Note: the PDK is modified. The flow below ran on IHP SG13G2 with a modified .lib file, in which the cells' delays, pin capacitances and power were randomly rescaled. The results are therefore not those of the original IHP SG13G2. The other PDK files (.lef, .gds, wire RC) are unchanged.

--- src/rtl/hyperram_traffic_gen.sv ---
// rtl/hyperram_traffic_gen.sv - multi-channel HyperRAM traffic generator and read-back checker
//
// Issues write, read or write-then-verify runs to NUM_CH controller channels
// through a shared ctrl_* command bus with per-channel chip selects. Read-back
// words are checked per channel against the same pattern that was written.
//
// Ports:
//   clk_i, reset_n_i          clock, asynchronous active-low reset
//   start_i, abort_i          single-cycle run request / abort
//   cfg_*_i                   run configuration, latched on start
//   ctrl_cs_o                 per-channel command strobe
//   ctrl_mode_o               2'b00 write, 2'b01 read (held between commands)
//   ctrl_addr_o, ctrl_num_words_o, ctrl_latency_o   latched command fields
//   ctrl_wr_data_o, ctrl_wr_data_valid_o             write word stream
//   ctrl_rd_data_i, ctrl_rd_data_valid_i             per-channel read words
//   busy_o, done_o, pass_o, timeout_o                run status
//   err_count_o, first_err_ch_o, first_err_idx_o     error statistics
module hyperram_traffic_gen #(
  parameter int unsigned       NUM_CH     = 4,
  parameter int unsigned       DATA_W     = 32,
  parameter int unsigned       CNT_W      = 32,
  parameter int unsigned       GAP_CYCLES = 64,
  parameter longint unsigned   TIMEOUT    = 65536,
  parameter logic [DATA_W-1:0] LFSR_TAPS  = DATA_W'(32'h80200003),
  localparam int unsigned      CH_W       = (NUM_CH > 1) ? $clog2(NUM_CH) : 1
) (
  input  logic                     clk_i,
  input  logic                     reset_n_i,
  input  logic                     start_i,
  input  logic                     abort_i,
  input  logic [1:0]               cfg_mode_i,
  input  logic [1:0]               cfg_pattern_i,
  input  logic [DATA_W-1:0]        cfg_seed_i,
  input  logic [NUM_CH-1:0]        cfg_ch_mask_i,
  input  logic [CNT_W-1:0]         cfg_addr_i,
  input  logic [CNT_W-1:0]         cfg_num_words_i,
  input  logic [2:0]               cfg_latency_i,
  output logic [NUM_CH-1:0]        ctrl_cs_o,
  output logic [1:0]               ctrl_mode_o,
  output logic [CNT_W-1:0]         ctrl_addr_o,
  output logic [CNT_W-1:0]         ctrl_num_words_o,
  output logic [2:0]               ctrl_latency_o,
  output logic [DATA_W-1:0]        ctrl_wr_data_o,
  output logic                     ctrl_wr_data_valid_o,
  input  logic [NUM_CH*DATA_W-1:0] ctrl_rd_data_i,
  input  logic [NUM_CH-1:0]        ctrl_rd_data_valid_i,
  output logic                     busy_o,
  output logic                     done_o,
  output logic                     pass_o,
  output logic                     timeout_o,
  output logic [CNT_W-1:0]         err_count_o,
  output logic [CH_W-1:0]          first_err_ch_o,
  output logic [CNT_W-1:0]         first_err_idx_o
);

  typedef enum logic [2:0] {
    S_IDLE,
    S_WR_CMD,
    S_WR_DATA,
    S_GAP,
    S_RD_CMD,
    S_RD_DATA,
    S_FINISH
  } state_t;

  localparam logic [15:0]      GAP_LAST = 16'(GAP_CYCLES - 1);
  localparam logic [CNT_W-1:0] TMO_LAST = CNT_W'(TIMEOUT - 1);

  // Pattern sequence: word 0 comes from pat_init, word k+1 = pat_next(word k).
  // An all-zero LFSR state would lock up, so a zero seed is replaced by 1.
  function automatic logic [DATA_W-1:0] pat_init(input logic [1:0] p, input logic [DATA_W-1:0] s);
    logic [DATA_W-1:0] r;
    r = s;
    if (p[1] && (s == '0)) r = DATA_W'(1);
    return r;
  endfunction

  function automatic logic [DATA_W-1:0] pat_next(input logic [1:0] p, input logic [DATA_W-1:0] x);
    logic [DATA_W-1:0] r;
    if (p[1])      r = (x >> 1) ^ (x[0] ? LFSR_TAPS : '0);
    else if (p[0]) r = x + DATA_W'(1);
    else           r = x;
    return r;
  endfunction

  state_t              state_q, state_d;
  logic [1:0]          mode_q, mode_d;
  logic [1:0]          pattern_q, pattern_d;
  logic [NUM_CH-1:0]   mask_q, mask_d;
  logic [CNT_W-1:0]    addr_q, addr_d;
  logic [CNT_W-1:0]    num_q, num_d;
  logic [2:0]          lat_q, lat_d;
  logic [1:0]          ctrl_mode_q, ctrl_mode_d;
  logic [DATA_W-1:0]   wr_pat_q, wr_pat_d;
  logic [CNT_W-1:0]    wr_cnt_q, wr_cnt_d;
  logic [15:0]         gap_cnt_q, gap_cnt_d;
  logic [CNT_W-1:0]    tmo_cnt_q, tmo_cnt_d;
  logic [CNT_W-1:0]    rd_cnt_q [NUM_CH];
  logic [CNT_W-1:0]    rd_cnt_d [NUM_CH];
  logic [DATA_W-1:0]   exp_q    [NUM_CH];
  logic [DATA_W-1:0]   exp_d    [NUM_CH];
  logic                busy_q, busy_d;
  logic                done_q, done_d;
  logic                pass_q, pass_d;
  logic                timeout_q, timeout_d;
  logic [CNT_W-1:0]    err_count_q, err_count_d;
  logic [CH_W-1:0]     first_ch_q, first_ch_d;
  logic [CNT_W-1:0]    first_idx_q, first_idx_d;

  logic                all_done;
  logic                ch_err;
  logic                err_hit;
  logic [CH_W-1:0]     hit_ch;
  logic [CNT_W-1:0]    hit_idx;
  logic [CNT_W-1:0]    err_add;
  logic [CNT_W:0]      sat_sum;

  always_comb begin
    state_d     = state_q;
    mode_d      = mode_q;
    pattern_d   = pattern_q;
    mask_d      = mask_q;
    addr_d      = addr_q;
    num_d       = num_q;
    lat_d       = lat_q;
    ctrl_mode_d = ctrl_mode_q;
    wr_pat_d    = wr_pat_q;
    wr_cnt_d    = wr_cnt_q;
    gap_cnt_d   = gap_cnt_q;
    tmo_cnt_d   = tmo_cnt_q;
    busy_d      = busy_q;
    done_d      = 1'b0;
    pass_d      = pass_q;
    timeout_d   = timeout_q;
    err_count_d = err_count_q;
    first_ch_d  = first_ch_q;
    first_idx_d = first_idx_q;
    ch_err      = 1'b0;
    err_hit     = 1'b0;
    hit_ch      = '0;
    hit_idx     = '0;
    err_add     = '0;
    sat_sum     = '0;
    all_done    = 1'b1;
    for (int i = 0; i < NUM_CH; i++) begin
      rd_cnt_d[i] = rd_cnt_q[i];
      exp_d[i]    = exp_q[i];
      if (mask_q[i] && (rd_cnt_q[i] != num_q)) all_done = 1'b0;
    end

    unique case (state_q)
      S_IDLE: begin
        if (start_i) begin
          mode_d      = cfg_mode_i;
          pattern_d   = cfg_pattern_i;
          mask_d      = cfg_ch_mask_i;
          addr_d      = cfg_addr_i;
          num_d       = cfg_num_words_i;
          lat_d       = cfg_latency_i;
          busy_d      = 1'b1;
          pass_d      = 1'b0;
          timeout_d   = 1'b0;
          err_count_d = '0;
          first_ch_d  = '0;
          first_idx_d = '0;
          wr_cnt_d    = '0;
          wr_pat_d    = pat_init(cfg_pattern_i, cfg_seed_i);
          for (int i = 0; i < NUM_CH; i++) begin
            rd_cnt_d[i] = '0;
            exp_d[i]    = pat_init(cfg_pattern_i, cfg_seed_i);
          end
          if ((cfg_ch_mask_i == '0) || (cfg_num_words_i == '0)) begin
            state_d = S_FINISH;
          end else if (cfg_mode_i == 2'd1) begin
            state_d     = S_RD_CMD;
            ctrl_mode_d = 2'b01;
          end else begin
            state_d     = S_WR_CMD;
            ctrl_mode_d = 2'b00;
          end
        end
      end

      S_WR_CMD: state_d = S_WR_DATA;

      S_WR_DATA: begin
        wr_pat_d = pat_next(pattern_q, wr_pat_q);
        wr_cnt_d = wr_cnt_q + CNT_W'(1);
        if (wr_cnt_q == num_q - CNT_W'(1)) begin
          gap_cnt_d = '0;
          state_d   = (mode_q == 2'd0) ? S_FINISH : S_GAP;
        end
      end

      S_GAP: begin
        gap_cnt_d = gap_cnt_q + 16'd1;
        if (gap_cnt_q == GAP_LAST) begin
          state_d     = S_RD_CMD;
          ctrl_mode_d = 2'b01;
        end
      end

      S_RD_CMD: begin
        tmo_cnt_d = '0;
        state_d   = S_RD_DATA;
      end

      S_RD_DATA: begin
        for (int i = 0; i < NUM_CH; i++) begin
          ch_err = 1'b0;
          if (ctrl_rd_data_valid_i[i] && mask_q[i]) begin
            if (rd_cnt_q[i] != num_q) begin
              // Data comparison only applies to write-then-verify (modes 2/3).
              if (mode_q[1] && (ctrl_rd_data_i[i*DATA_W +: DATA_W] != exp_q[i])) ch_err = 1'b1;
              rd_cnt_d[i] = rd_cnt_q[i] + CNT_W'(1);
              exp_d[i]    = pat_next(pattern_q, exp_q[i]);
            end else begin
              ch_err = 1'b1;
            end
          end
          if (ch_err) begin
            err_add = err_add + CNT_W'(1);
            if (!err_hit) begin
              err_hit = 1'b1;
              hit_ch  = CH_W'(i);
              hit_idx = rd_cnt_q[i];
            end
          end
        end
        // The count saturates and never wraps, so zero means no error recorded yet.
        if (err_hit && (err_count_q == '0)) begin
          first_ch_d  = hit_ch;
          first_idx_d = hit_idx;
        end
        sat_sum     = {1'b0, err_count_q} + {1'b0, err_add};
        err_count_d = sat_sum[CNT_W] ? '1 : sat_sum[CNT_W-1:0];
        tmo_cnt_d   = tmo_cnt_q + CNT_W'(1);
        if (all_done) begin
          state_d = S_FINISH;
        end else if (tmo_cnt_q == TMO_LAST) begin
          timeout_d = 1'b1;
          state_d   = S_FINISH;
        end
      end

      S_FINISH: begin
        done_d  = 1'b1;
        busy_d  = 1'b0;
        pass_d  = (err_count_q == '0) && !timeout_q;
        state_d = S_IDLE;
      end

      default: state_d = S_IDLE;
    endcase

    if (abort_i && (state_q != S_IDLE)) begin
      state_d = S_IDLE;
      busy_d  = 1'b0;
      pass_d  = 1'b0;
      done_d  = 1'b0;
    end
  end

  always_ff @(posedge clk_i or negedge reset_n_i) begin
    if (!reset_n_i) begin
      state_q     <= S_IDLE;
      mode_q      <= '0;
      pattern_q   <= '0;
      mask_q      <= '0;
      addr_q      <= '0;
      num_q       <= '0;
      lat_q       <= '0;
      ctrl_mode_q <= '0;
      wr_pat_q    <= '0;
      wr_cnt_q    <= '0;
      gap_cnt_q   <= '0;
      tmo_cnt_q   <= '0;
      busy_q      <= 1'b0;
      done_q      <= 1'b0;
      pass_q      <= 1'b0;
      timeout_q   <= 1'b0;
      err_count_q <= '0;
      first_ch_q  <= '0;
      first_idx_q <= '0;
      for (int i = 0; i < NUM_CH; i++) begin
        rd_cnt_q[i] <= '0;
        exp_q[i]    <= '0;
      end
    end else begin
      state_q     <= state_d;
      mode_q      <= mode_d;
      pattern_q   <= pattern_d;
      mask_q      <= mask_d;
      addr_q      <= addr_d;
      num_q       <= num_d;
      lat_q       <= lat_d;
      ctrl_mode_q <= ctrl_mode_d;
      wr_pat_q    <= wr_pat_d;
      wr_cnt_q    <= wr_cnt_d;
      gap_cnt_q   <= gap_cnt_d;
      tmo_cnt_q   <= tmo_cnt_d;
      busy_q      <= busy_d;
      done_q      <= done_d;
      pass_q      <= pass_d;
      timeout_q   <= timeout_d;
      err_count_q <= err_count_d;
      first_ch_q  <= first_ch_d;
      first_idx_q <= first_idx_d;
      for (int i = 0; i < NUM_CH; i++) begin
        rd_cnt_q[i] <= rd_cnt_d[i];
        exp_q[i]    <= exp_d[i];
      end
    end
  end

  // Strobes decode straight from the state so an asynchronous reset drops them at once.
  assign ctrl_cs_o            = ((state_q == S_WR_CMD) || (state_q == S_RD_CMD)) ? mask_q : '0;
  assign ctrl_wr_data_valid_o = (state_q == S_WR_DATA);
  assign ctrl_wr_data_o       = (state_q == S_WR_DATA) ? wr_pat_q : '0;
  assign ctrl_mode_o          = ctrl_mode_q;
  assign ctrl_addr_o          = addr_q;
  assign ctrl_num_words_o     = num_q;
  assign ctrl_latency_o       = lat_q;
  assign busy_o               = busy_q;
  assign done_o               = done_q;
  assign pass_o               = pass_q;
  assign timeout_o            = timeout_q;
  assign err_count_o          = err_count_q;
  assign first_err_ch_o       = first_ch_q;
  assign first_err_idx_o      = first_idx_q;

endmodule

--- config.mk ---
export PLATFORM = ihp-sg13g2
export DESIGN_NAME = hyperram_traffic_gen
export DESIGN_NICKNAME = d
export VERILOG_FILES = /design/src/rtl/hyperram_traffic_gen.sv
export SDC_FILE = /design/constraint.sdc
export NUM_CORES = 2
export LEC_CHECK = 0
export BUFFER_PORTS_ARGS = -buffer_cell sg13g2_buf_2
export CAP_MARGIN = 30
export CELL_PAD_IN_SITES_DETAIL_PLACEMENT = 0
export CELL_PAD_IN_SITES_GLOBAL_PLACEMENT = 1
export CORE_MARGIN = 22
export CORE_UTILIZATION = 48
export CTS_BUF_LIST = sg13g2_buf_2
export DETAILED_ROUTE_END_ITERATION = 10
export LIB_FILES = /design/modified/sg13g2_stdcell_typ_1p20V_25C.lib
export PLACE_DENSITY = 0.94
export SYNTH_ARGS = -nofsm -noshare
export SYNTH_HDL_FRONTEND = slang
export SYNTH_SLANG_ARGS = --single-unit
--- constraint.sdc ---
create_clock -name clk_i -period 2.5 [get_ports clk_i]
set_clock_uncertainty 0.2 [all_clocks]
set_input_delay 0.25 -clock clk_i [delete_from_list [all_inputs] [get_ports clk_i]]
set_output_delay 0.25 -clock clk_i [all_outputs]
set_load 0.02 [all_outputs]
--- ihp-sg13g2_excerpts/config.mk ---
# Excerpt of ihp-sg13g2/config.mk
# A value set with ?= is a default, which the design's own settings replace.
export DONT_USE_CELLS += \
sg13g2_lgcp_1 \
sg13g2_sighold \
sg13g2_slgcp_1 \
sg13g2_dfrbp_2
export IO_PLACER_V ?= Metal2
export IO_PLACER_H ?= Metal3
export MIN_ROUTING_LAYER    ?= Metal2
export MAX_ROUTING_LAYER    ?= Metal5
--- ihp-sg13g2_excerpts/tech.lef ---
# Excerpt of ihp-sg13g2/lef/sg13g2_tech.lef
LAYER Metal1
  TYPE ROUTING ;
  DIRECTION HORIZONTAL ;
  PITCH 0.42 ;
  WIDTH 0.16 ;
END Metal1
LAYER Metal2
  TYPE ROUTING ;
  DIRECTION VERTICAL ;
  PITCH 0.48 ;
  WIDTH 0.20 ;
END Metal2
LAYER Metal3
  TYPE ROUTING ;
  DIRECTION HORIZONTAL ;
  PITCH 0.42 ;
  WIDTH 0.20 ;
END Metal3
LAYER Metal4
  TYPE ROUTING ;
  DIRECTION VERTICAL ;
  PITCH 0.48 ;
  WIDTH 0.20 ;
END Metal4
LAYER Metal5
  TYPE ROUTING ;
  DIRECTION HORIZONTAL ;
  PITCH 0.42 ;
  WIDTH 0.20 ;
END Metal5
# Excerpt of ihp-sg13g2/lef/sg13g2_stdcell.lef
SITE CoreSite
  CLASS CORE ;
  SIZE 0.48 BY 3.78 ;
END CoreSite
--- ihp-sg13g2_excerpts/setRC.tcl ---
# Excerpt of ihp-sg13g2/setRC.tcl
# kohm/um and pF/um, for estimates until the routed wires are extracted.
set_layer_rc -layer Metal2 -resistance 2.53519E-03 -capacitance 1.69121E-04
set_layer_rc -layer Metal3 -resistance 1.54329E-03 -capacitance 1.82832E-04
set_layer_rc -layer Metal4 -resistance 6.31424E-04 -capacitance 1.66454E-04
set_layer_rc -layer Metal5 -resistance 6.84051E-04 -capacitance 8.57431E-05
set_wire_rc -signal -resistance 2.07259E-03 -capacitance 1.73072E-04
set_wire_rc -clock -resistance 2.48603E-03 -capacitance 1.44812E-04
--- ihp-sg13g2_excerpts/modified/cells.lib ---
/* modified .lib: these are not the original PDK's values */
/* An excerpt, not the whole library; the values are the modified ones that the flow read. Cells:
   for some kinds of gate, the type with the most total area after synthesis. Some cells of the
   worst setup path after synthesis are included. Some of that path's arcs have their delay table,
   with only the index points near the path's slews and loads. Of an arc's conditions, only those
   that set its delay on the path are kept. Further tables are examples, with their first few index
   points only. Other cells, attributes and tables are omitted. */
/* /design/modified/sg13g2_stdcell_typ_1p20V_25C.lib (modified) */
library (sg13g2_stdcell_typ_1p20V_25C) {
  delay_model : table_lookup;
  capacitive_load_unit (1,pf);
  leakage_power_unit : "1pW";
  time_unit : "1ns";
  voltage_unit : "1V";
  nom_voltage : 1.2;
  power_lut_template (POWER_7x7ds1) {
    variable_1 : input_transition_time;
    variable_2 : total_output_net_capacitance;
  }
  lu_table_template (TIMING_DELAY_7x7ds1) {
    variable_1 : input_net_transition;
    variable_2 : total_output_net_capacitance;
  }
  power_lut_template (passive_POWER_7x1ds1) {
    variable_1 : input_transition_time;
  }
  cell (sg13g2_a21oi_1) {
    area : 9.072;
    cell_leakage_power : 68.6862;
    pin (Y) {
      direction : "output";
      function : "!((A1*A2)+B1)";
      max_capacitance : 0.3;
      timing () {
        related_pin : "A1";
        timing_sense : negative_unate;
        timing_type : combinational;
        cell_rise (TIMING_DELAY_7x7ds1) {
          index_1 ("0.0186, 0.0966");
          index_2 ("0.001, 0.0234");
          values ( \
            "0.0370591, 0.141175", \
            "0.0573918, 0.166818" \
          );
        }
      }
    }
    pin (A1) {
      direction : "input";
      capacitance : 0.00379754;
    }
    pin (A2) {
      direction : "input";
      capacitance : 0.00384236;
    }
    pin (B1) {
      direction : "input";
      capacitance : 0.00362665;
    }
  }
  cell (sg13g2_and2_1) {
    area : 9.072;
    cell_leakage_power : 136.234;
    pin (X) {
      direction : "output";
      function : "(A*B)";
      max_capacitance : 0.3;
    }
    pin (A) {
      direction : "input";
      capacitance : 0.00284767;
    }
    pin (B) {
      direction : "input";
      capacitance : 0.00284045;
    }
  }
  cell (sg13g2_and4_1) {
    area : 14.5152;
    pin (X) {
      direction : "output";
      function : "(A*B*C*D)";
      max_capacitance : 0.3;
      timing () {
        related_pin : "D";
        timing_sense : positive_unate;
        timing_type : combinational;
        cell_rise (TIMING_DELAY_7x7ds1) {
          index_1 ("0.0966, 0.174, 0.3294");
          index_2 ("0.001, 0.0234, 0.039");
          values ( \
            "0.125714, 0.188136, 0.222186", \
            "0.14111, 0.204317, 0.238358", \
            "0.16478, 0.23002, 0.264659" \
          );
        }
      }
    }
    pin (A) {
      direction : "input";
      capacitance : 0.00265414;
    }
    pin (B) {
      direction : "input";
      capacitance : 0.00279528;
    }
    pin (C) {
      direction : "input";
      capacitance : 0.00279013;
    }
    pin (D) {
      direction : "input";
      capacitance : 0.00279905;
    }
  }
  cell (sg13g2_buf_1) {
    area : 7.2576;
    cell_leakage_power : 140.103;
    pin (X) {
      direction : "output";
      function : "A";
      max_capacitance : 0.3;
      internal_power () {
        related_pin : "A";
        rise_power (POWER_7x7ds1) {
          index_1 ("0.0186, 0.0966, 0.174");
          index_2 ("0.001, 0.0234");
          values ( \
            "0.00708588, 0.00759428", \
            "0.00674938, 0.0071661", \
            "0.00679649, 0.00710219" \
          );
        }
      }
    }
    pin (A) {
      direction : "input";
      capacitance : 0.00244446;
    }
  }
  cell (sg13g2_buf_2) {
    area : 9.072;
    pin (X) {
      direction : "output";
      function : "A";
      max_capacitance : 0.6;
      timing () {
        related_pin : "A";
        timing_sense : positive_unate;
        timing_type : combinational;
        cell_rise (TIMING_DELAY_7x7ds1) {
          index_1 ("0.0186, 0.0966, 0.174");
          index_2 ("0.001, 0.0468");
          values ( \
            "0.0470974, 0.10601", \
            "0.0785471, 0.138367", \
            "0.0988957, 0.15996" \
          );
        }
      }
    }
    pin (A) {
      direction : "input";
      capacitance : 0.0028288;
    }
  }
  cell (sg13g2_dfrbpq_1) {
    area : 48.9888;
    cell_leakage_power : 342.046;
    pin (Q) {
      direction : "output";
      function : "IQ";
      max_capacitance : 0.3;
      timing () {
        related_pin : "CLK";
        timing_sense : non_unate;
        timing_type : rising_edge;
        cell_fall (TIMING_DELAY_7x7ds1) {
          index_1 ("0.0186, 0.0966");
          index_2 ("0.0234, 0.039, 0.0648");
          values ( \
            "0.175659, 0.204734, 0.252722", \
            "0.207357, 0.236547, 0.284509" \
          );
        }
      }
    }
    pin (CLK) {
      direction : "input";
      capacitance : 0.00337901;
      internal_power () {
        rise_power (passive_POWER_7x1ds1) {
          index_1 ("0.0186, 0.0966");
          values ( \
            "0.0143608, 0.0138587" \
          );
        }
      }
    }
    pin (D) {
      direction : "input";
      capacitance : 0.00173194;
    }
    pin (RESET_B) {
      direction : "input";
      capacitance : 0.00620573;
    }
    ff (IQ,IQN) {
      clear : "RESET_B'";
      clocked_on : "CLK";
      next_state : "D";
    }
  }
  cell (sg13g2_inv_1) {
    area : 5.4432;
    cell_leakage_power : 81.2741;
    pin (Y) {
      direction : "output";
      function : "!(A)";
      max_capacitance : 0.3;
      timing () {
        related_pin : "A";
        timing_sense : negative_unate;
        timing_type : combinational;
        cell_rise (TIMING_DELAY_7x7ds1) {
          index_1 ("0.0186, 0.0966, 0.174");
          index_2 ("0.001, 0.0234");
          values ( \
            "0.020976, 0.0865948", \
            "0.0406301, 0.129927", \
            "0.0504485, 0.164251" \
          );
        }
      }
    }
    pin (A) {
      direction : "input";
      capacitance : 0.00361299;
    }
  }
  cell (sg13g2_mux2_1) {
    area : 18.144;
    cell_leakage_power : 312.851;
    pin (X) {
      direction : "output";
      function : "(!S*A0)+(S*A1)";
      max_capacitance : 0.3;
      timing () {
        related_pin : "A0";
        timing_sense : positive_unate;
        timing_type : combinational;
        cell_rise (TIMING_DELAY_7x7ds1) {
          index_1 ("0.0186, 0.0966");
          index_2 ("0.001, 0.0234, 0.039");
          values ( \
            "0.0692086, 0.131073, 0.169959", \
            "0.100319, 0.162475, 0.201445" \
          );
        }
      }
    }
    pin (A0) {
      direction : "input";
      capacitance : 0.00364252;
    }
    pin (A1) {
      direction : "input";
      capacitance : 0.00377884;
    }
    pin (S) {
      direction : "input";
      capacitance : 0.00661591;
    }
  }
  cell (sg13g2_nand2_1) {
    area : 7.2576;
    cell_leakage_power : 51.1847;
    pin (Y) {
      direction : "output";
      function : "!(A*B)";
      max_capacitance : 0.3;
    }
    pin (A) {
      direction : "input";
      capacitance : 0.00303023;
    }
    pin (B) {
      direction : "input";
      capacitance : 0.00312703;
    }
  }
  cell (sg13g2_nand3b_1) {
    area : 12.7008;
    pin (Y) {
      direction : "output";
      function : "!(!A_N*B*C)";
      max_capacitance : 0.3;
      timing () {
        related_pin : "C";
        timing_sense : negative_unate;
        timing_type : combinational;
        cell_fall (TIMING_DELAY_7x7ds1) {
          index_1 ("0.0186, 0.0966, 0.174");
          index_2 ("0.001, 0.0234");
          values ( \
            "0.0487901, 0.159012", \
            "0.0690296, 0.18383", \
            "0.0825633, 0.204953" \
          );
        }
      }
    }
    pin (A_N) {
      direction : "input";
      capacitance : 0.00233369;
    }
    pin (B) {
      direction : "input";
      capacitance : 0.00312174;
    }
    pin (C) {
      direction : "input";
      capacitance : 0.00313933;
    }
  }
  cell (sg13g2_nor2_1) {
    area : 7.2576;
    cell_leakage_power : 83.7527;
    pin (Y) {
      direction : "output";
      function : "!(A+B)";
      max_capacitance : 0.3;
      timing () {
        related_pin : "B";
        timing_sense : negative_unate;
        timing_type : combinational;
        cell_fall (TIMING_DELAY_7x7ds1) {
          index_1 ("0.0186, 0.0966");
          index_2 ("0.001, 0.0234");
          values ( \
            "0.0254489, 0.0855391", \
            "0.0501079, 0.138946" \
          );
        }
      }
    }
    pin (A) {
      direction : "input";
      capacitance : 0.00410492;
    }
    pin (B) {
      direction : "input";
      capacitance : 0.00394073;
    }
  }
  cell (sg13g2_o21ai_1) {
    area : 9.072;
    cell_leakage_power : 154.501;
    pin (Y) {
      direction : "output";
      function : "!((A1+A2)*B1)";
      max_capacitance : 0.3;
      timing () {
        related_pin : "A2";
        timing_sense : negative_unate;
        timing_type : combinational;
        cell_fall (TIMING_DELAY_7x7ds1) {
          index_1 ("0.0186, 0.0966");
          index_2 ("0.001, 0.0234, 0.039");
          values ( \
            "0.0377495, 0.128326, 0.189946", \
            "0.060063, 0.161991, 0.224407" \
          );
        }
      }
    }
    pin (A1) {
      direction : "input";
      capacitance : 0.00465274;
    }
    pin (A2) {
      direction : "input";
      capacitance : 0.00461003;
    }
    pin (B1) {
      direction : "input";
      capacitance : 0.00442929;
    }
  }
  cell (sg13g2_or4_1) {
    area : 14.5152;
    cell_leakage_power : 143.966;
    pin (X) {
      direction : "output";
      function : "(A+B+C+D)";
      max_capacitance : 0.3;
      timing () {
        related_pin : "A";
        timing_sense : positive_unate;
        timing_type : combinational;
        cell_rise (TIMING_DELAY_7x7ds1) {
          index_1 ("0.0186, 0.0966");
          index_2 ("0.001, 0.0234");
          values ( \
            "0.044583, 0.0905461", \
            "0.0730158, 0.118878" \
          );
        }
      }
    }
    pin (A) {
      direction : "input";
      capacitance : 0.002769;
    }
    pin (B) {
      direction : "input";
      capacitance : 0.00267195;
    }
    pin (C) {
      direction : "input";
      capacitance : 0.0026369;
    }
    pin (D) {
      direction : "input";
      capacitance : 0.00254905;
    }
  }
  cell (sg13g2_tielo) {
    area : 7.2576;
    cell_leakage_power : 36.4442;
    pin (L_LO) {
      direction : "output";
      function : "0";
    }
  }
  cell (sg13g2_xnor2_1) {
    area : 14.5152;
    cell_leakage_power : 118.808;
    pin (Y) {
      direction : "output";
      function : "!(A^B)";
      max_capacitance : 0.3;
      timing () {
        related_pin : "B";
        timing_sense : positive_unate;
        timing_type : combinational;
        when : "A";
        cell_rise (TIMING_DELAY_7x7ds1) {
          index_1 ("0.0966, 0.174");
          index_2 ("0.001, 0.0234");
          values ( \
            "0.0752483, 0.126497", \
            "0.0912593, 0.143178" \
          );
        }
      }
      internal_power () {
        related_pin : "B";
        rise_power (POWER_7x7ds1) {
          index_1 ("0.0186, 0.0966, 0.174");
          index_2 ("0.001, 0.0234, 0.039");
          values ( \
            "0.0137616, 0.0137044, 0.0133922", \
            "0.0131782, 0.013451, 0.0133847", \
            "0.0131879, 0.0134751, 0.0133799" \
          );
        }
      }
    }
    pin (A) {
      direction : "input";
      capacitance : 0.00843268;
    }
    pin (B) {
      direction : "input";
      capacitance : 0.00763247;
    }
  }
}
# results with the modified .lib
Word-level counts from Yosys, hierarchy flattened
Cells that the tools add are included.

$lt $le $gt $ge: 0. Multipliers: 0. Reductions and logical operators: 50. Div/mod/pow operators: 0. Muxes and demuxes: 127. Add/sub/neg operators: 17. Equality and inequality tests: 39. Bitwise operators: 5. Shift operators: 0.

Operator list (number): $mux W32 (51); $pmux W128 S2 (2); $add A32 B1 Y32 const B (14); $pmux W32 S2 (5); $mux W128 (2); $ne A32 B32 Y1 (8); $xor A31 B32 Y32 (5); $logic_not A32 Y1 (3); $mux W1 (40); $add A32 B32 Y33 (1); $eq A32 B16 Y1 const B (1); $eq A32 B32 Y1 (1); $pmux W16 S2 (1); $sub A32 B1 Y32 const B (1); $ne A2 B2 Y1 const B (14); $reduce_and A4 Y1 (7); $mux W3 (9); $reduce_and A5 Y1 (4); $mux W2 (9); $pmux W3 S6 (1); $add A16 B1 Y16 const B (1); $eq A16 B6 Y1 const B (1); $logic_and A1 B1 Y1 (16); $mux W16 (1); 20 further kinds (40).

Bits in read-only memories: 0. Logic and storage cells: 265. Bits in writable memories: 0. Output and inout bits: 176. Input port bits: 243. Bits in latches: 0. Bits in registers: 518. Memories: 0.

Longest topological paths before layout
Depth after elaboration: 20. Depth in mapped cells: 18. Depth with buffers taken out: 11.

Worst setup path before layout
OpenSTA, ideal clock, no wires.

Path type: reg-to-reg. Start: register num_q[0] (netlist: ctrl_num_words_o[0]). End: register gap_cnt_q[5]. Path buffers: 5. Data arrival time: 1.952 ns. Required time: 2.197 ns. Cell stages (with the launch flop): 17. Path slack: 0.245 ns. Clock period less this slack: 2.255 ns. Setup time: 0.103 ns. Cells stage by stage: dfrbpq_1 -> buf_8 -> nor4_2 -> buf_2 -> nand4_1 -> buf_4 -> nor4_2 -> xnor2_1 -> nand3b_1 -> nor4_1 -> and4_1 -> buf_2 -> o21ai_1 -> buf_4 -> nor4_2 -> xnor2_1 -> nor2_1.

Longest elaborated chain between the ends: 4.

RTL lines: start: declaration (line 91) `logic [CNT_W-1:0] num_q, num_d;`; start signal: assignment (line 295) `num_q <= num_d;`; $sub A32 B1 Y32 (line 189) `if (wr_cnt_q == num_q - CNT_W'(1)) begin`; $eq A32 B32 Y1 (line 189); $ne A2 B1 Y1 (no line); $reduce_and A2 Y1 (no line); end signal: assignment (line 300) `gap_cnt_q <= gap_cnt_d;`; end: declaration (line 96) `logic [15:0] gap_cnt_q, gap_cnt_d;`.

No other way between the ends. A chain may end at the register's enable or synchronous reset.

Worst setup path in the final report
Start: register num_q[2] (netlist: ctrl_num_words_o[2]). End: register gap_cnt_q[15].

The elaborated chain is that of the path after synthesis.

The excerpt's cells in the synthesized netlist
Cells by type: dfrbpq_1 (number 517, area of all instances 25327.2 µm²); xnor2_1 (number 266, area of all instances 3861.0 µm²); buf_1 (number 515, area of all instances 3737.7 µm²); o21ai_1 (number 367, area of all instances 3329.4 µm²); nor2_1 (number 374, area of all instances 2714.3 µm²); nand2_1 (number 342, area of all instances 2482.1 µm²); a21oi_1 (number 236, area of all instances 2141.0 µm²); mux2_1 (number 106, area of all instances 1923.3 µm²); buf_2 (number 151, area of all instances 1369.9 µm²); and2_1 (number 123, area of all instances 1115.9 µm²); inv_1 (number 170, area of all instances 925.3 µm²); and4_1 (number 61, area of all instances 885.4 µm²); nand3b_1 (number 17, area of all instances 215.9 µm²); or4_1 (number 11, area of all instances 159.7 µm²); tielo (number 1, area of all instances 7.3 µm²); types not in the excerpt (21) (number 1141, area of all instances 13930.7 µm²); all cells (number 4398, area of all instances 64126.0 µm²).

Slew, load and delay along the worst setup path after synthesis
OpenSTA, ideal clock, no wires.

Path type: reg-to-reg. Clock arrival at the launching flip-flop: 0.0000 ns.

Arcs: dfrbpq_1 (timing arc CLK->Q, transitions rise->fall, input slew 0.0000 ns, load 0.0291 pF, arc delay 0.1787 ns, output arrival 0.1787 ns); buf_8 (timing arc A->X, transitions fall->fall, input slew 0.0803 ns, load 0.0570 pF, arc delay 0.0945 ns, output arrival 0.2732 ns); nor4_2 (timing arc A->Y, transitions fall->rise, input slew 0.0322 ns, load 0.0029 pF, arc delay 0.1472 ns, output arrival 0.4204 ns); buf_2 (timing arc A->X, transitions rise->rise, input slew 0.1051 ns, load 0.0332 pF, arc delay 0.1229 ns, output arrival 0.5433 ns); nand4_1 (timing arc A->Y, transitions rise->fall, input slew 0.0665 ns, load 0.0038 pF, arc delay 0.0781 ns, output arrival 0.6214 ns); buf_4 (timing arc A->X, transitions fall->fall, input slew 0.0726 ns, load 0.0314 pF, arc delay 0.0921 ns, output arrival 0.7135 ns); nor4_2 (timing arc B->Y, transitions fall->rise, input slew 0.0336 ns, load 0.0180 pF, arc delay 0.2477 ns, output arrival 0.9611 ns); xnor2_1 (timing arc A->Y, transitions rise->rise, input slew 0.2478 ns, load 0.0033 pF, arc delay 0.1102 ns, output arrival 1.0713 ns); nand3b_1 (timing arc C->Y, transitions rise->fall, input slew 0.0617 ns, load 0.0065 pF, arc delay 0.0875 ns, output arrival 1.1588 ns); nor4_1 (timing arc B->Y, transitions fall->rise, input slew 0.0674 ns, load 0.0029 pF, arc delay 0.1727 ns, output arrival 1.3314 ns); and4_1 (timing arc D->X, transitions rise->rise, input slew 0.1343 ns, load 0.0029 pF, arc delay 0.1385 ns, output arrival 1.4699 ns); buf_2 (timing arc A->X, transitions rise->rise, input slew 0.0299 ns, load 0.0146 pF, arc delay 0.0692 ns, output arrival 1.5391 ns); o21ai_1 (timing arc A2->Y, transitions rise->fall, input slew 0.0351 ns, load 0.0038 pF, arc delay 0.0542 ns, output arrival 1.5933 ns); buf_4 (timing arc A->X, transitions fall->fall, input slew 0.0576 ns, load 0.0475 pF, arc delay 0.0954 ns, output arrival 1.6887 ns); nor4_2 (timing arc D->Y, transitions fall->rise, input slew 0.0429 ns, load 0.0077 pF, arc delay 0.1279 ns, output arrival 1.8166 ns); xnor2_1 (timing arc B->Y, transitions rise->rise, input slew 0.1500 ns, load 0.0040 pF, arc delay 0.0933 ns, output arrival 1.9100 ns); nor2_1 (timing arc B->Y, transitions rise->fall, input slew 0.0636 ns, load 0.0017 pF, arc delay 0.0422 ns, output arrival 1.9522 ns).

Data arrival time: 1.9522 ns. Required time: 2.1972 ns. Path slack: 0.2450 ns.

# results with the modified .lib
==> key figures <==
Route
  – TritonRoute pass-1 iters: 5
  – Routed length per placed instance: 34.2 µm
  – Initial drt markers: 2999
  – Vias per cell: 6.72
  – Antenna Nets Post-Route: 0
  – Via count: 35.1k
  – Drt total wl: 179000 µm
  – Drc violations: 0

STA
  – Post-route setup TNS: -0.187 ns
  – Slew @ Worst Pin: 0.421 ns
  – Final worst-path cycle share: 102%
  – Max-fanout violation count: 1
  – Fmax: 0.391 GHz
  – Post-layout min period: 2.56 ns
  – # setup viols final: 7
  – Setup slack after layout: -0.0580 ns
  – Max-slew headroom: 83.2%
  – Unrepaired setup endpoints after global routing: true
  – Slew Viols, Final: 0
  – Hold Violations, Final: 0

Place
  – # port buffers: 417
  – Placed Cells: 4667
  – Gpl congestion: 0.571
  – DP HPWL: 135000 µm

Yosys
  – Cells after synthesis: 4398
  – YS warnings: 1
  – Post-synthesis sequential area ratio: 39.5%
  – Largest cells by area after synthesis: dfrbpq_1 39%, xnor2_1 6.0%, buf_1 5.8%
  – Top cell type's share of synthesized area: 39.5%
  – Ys flop type: dfrbpq_1
  – Yosys cell types: 36
  – Synth Register Bits: 517
  – Mapped Area: 64100 µm²
  – Synth area leader: dfrbpq_1
  – Avg Inst Size Synth: 14.6 µm²
  – Commonest cells post-synth: 517 x dfrbpq_1, 515 x buf_1, 374 x nor2_1
  – Count leader, synth: dfrbpq_1
  – Net Count, Synth: 4641

Final layout
  – Fin cells: 5228
  – Fin nets: 5396
  – Share of cells above drive strength 1: 16.5%
  – P&R area growth vs syn: 15.2%
  – Fillers: 7070

Global routing
  – First-pass GRT wire length: 255000 µm
  – Vias in the first global route: 33.2k
  – Total GRT Usage: 13.2%
  – Initial antenna violation count: 0
  – GRT Residual Overflow: 0
  – Largest net degree at the start of global routing: 17

Critical path
  – Arrival @ worst endpoint: 2.85 ns
  – Worst path required time: 2.80 ns
  – Crit-path max FO: 7
  – CP Class: register to register
  – Worst setup SP type: register
  – Worst setup EP type: register

Power
  – Pwr dens: 534 nW/µm²
  – Peak VDD IR: 12.3 mV
  – P_leak: 2900 nW

Floorplanning
  – Die W: 410 µm
  – Total die area: 168000 µm²
  – Tapcells: 0
  – Die Ht: 410 µm
  – Core box area: 133000 µm²
  – Initial Utilization: 48.4%
  – IO Count: 419
  – Std-Cell Rows: 96

Clock network
  – Clk root buf: buf_2
  – CTS tree: built
  – CTS Buf Count: 180
  – Clock-pin slew on the worst setup and hold paths: 0.07 ns
  – Worst skew pair latency: 0.65 ns
  – Clk sink count: 517
  – H-tree levels: 5
  – CTS Buffer Depth: 4

Status
  – Status: complete, but fails checks
  – Failing checks: fanout limit, setup timing

Job
  – Max Cap Viol: 0

Min path
  – Type of the most critical hold path: register to register
## what timing repair did
| item | in CTS | in global routing |
|---|---|---|
| gates resized for setup | 9 | 107 |
| pin swaps | 5 | 43 |
| endpoints found under the setup margin | 63 | 102 |
| endpoints found under the hold margin | 345 | 55 |
| setup buffers | 6 | 59 |
| hold buffers | 215 | 26 |
## final cells by class
type                       instances  area (µm²)  area share [%]
clock buffer                     183        1660            2.25
multi-input combinational       2987       32100            43.4
timing repair buffer            1296       13400            18.1
sequential                       517       25400            34.4
tie                                1        7.26         0.00982
antenna                            1        5.44         0.00737
inverter                         170         931            1.26
clock inverter                    73         439           0.594
## path summary, 6_finish.rpt
| check | start | end | slack (ns) | cells past startpoint |
|---|---|---|---|---|
| min in group asynchronous | reset_n_i | wr_pat_q[8] | 0.37 | 4 |
| max in group asynchronous | reset_n_i | rd_cnt_q[84] | 0.95 | 7 |
| worst max register to register | ctrl_num_words_o[2] | gap_cnt_q[15] | -0.06 | 15 |
| worst min register to register | first_err_idx_o[12] | first_err_idx_o[12] | 0.05 | 2 |
| worst max-delay path | ctrl_num_words_o[2] | gap_cnt_q[15] | -0.06 | 15 |
| worst min-delay path | first_err_idx_o[12] | first_err_idx_o[12] | 0.05 | 2 |
## per-layer routing
| layer | track usage, % | wire length, µm |
|---|---|---|
| Metal5 | 0 | 330 |
| Metal2 | 31.1 | 83500 |
| Metal4 | 1.18 | 15500 |
| Metal3 | 21.6 | 79700 |
## where the power goes
part | internal, mW | total (mW) | switching (mW)
sequential | 18.2 | 20.6 | 2.43
clock | 1.95 | 4.64 | 2.69
combinational | 6.66 | 14.2 | 7.51
## layout by cell type, fill, tap and decap left out, drive strengths merged, types with 85 or more instances in the layout
master,instances
nor4,109
xnor2,266
dlygate4sd3,241
a22oi,104
nand4,110
nand3,157
nand2,342
nor3,96
a221oi,85
and2,123
xor2,255
nor2,377
buf,1238
a21oi,237
inv,243
dfrbpq,517
mux2,106
o21ai,367
## stage by stage
step	hold slack (ns)	instance area [µm²]	setup WS [ns]	util, %	power, mW
4_1_cts	0.0111	72400	0.0145	54.7	38.4
2_1_floorplan	0.0257	64100	0.245	-	30.1
5_1_grt	0.00574	73900	-0.206	55.7	40.8
3_5_place_dp	0.0430	66700	-0.219	50.4	33.7
3_3_place_gp	0.0393	66700	-0.162	50.4	33.4
6_report	0.0509	73900	-0.0580	55.7	39.4
## worst max-delay path, cell delays in order (launching register included)
cell	delay, ns
dfrbpq_2	0.19
buf_8	0.08
nor4_2	0.20
nand4_1	0.18
buf_2	0.13
nor4_2	0.21
buf_2	0.14
xor2_1	0.13
a221oi_1	0.11
nor2b_1	0.14
and4_2	0.20
o21ai_1	0.07
buf_4	0.10
nor4_2	0.20
xnor2_1	0.09
nor2_1	0.07
## kinds of logic after synthesis
group | Yosys count | share of synthesized area [%]
multiplexers | 106 | 3.00
flip-flops | 517 | 39.5
other | 1 | 0.0113
XOR/XNOR | 521 | 11.8
AO/OA/AOI/OAI | 841 | 13.2
AND/OR/NAND/NOR | 1519 | 21.5
buffers and inverters | 893 | 11.0
## registers in the layout, indices dropped and copies added (netlist names)
signal / count
wr_cnt_q: 32
gap_cnt_q: 16
done_o: 1
wr_pat_q: 32
mode_q: 2
pass_o: 1
ctrl_mode_o: 1
state_q: 3
mask_q: 4
pattern_q: 2
rd_cnt_q: 128
exp_q: 128
ctrl_num_words_o: 32
busy_o: 1
ctrl_latency_o: 3
tmo_cnt_q: 32
first_err_idx_o: 32
ctrl_addr_o: 32
err_count_o: 32
first_err_ch_o: 2
timeout_o: 1
Note: power is estimated with default switching activity, not from simulation.
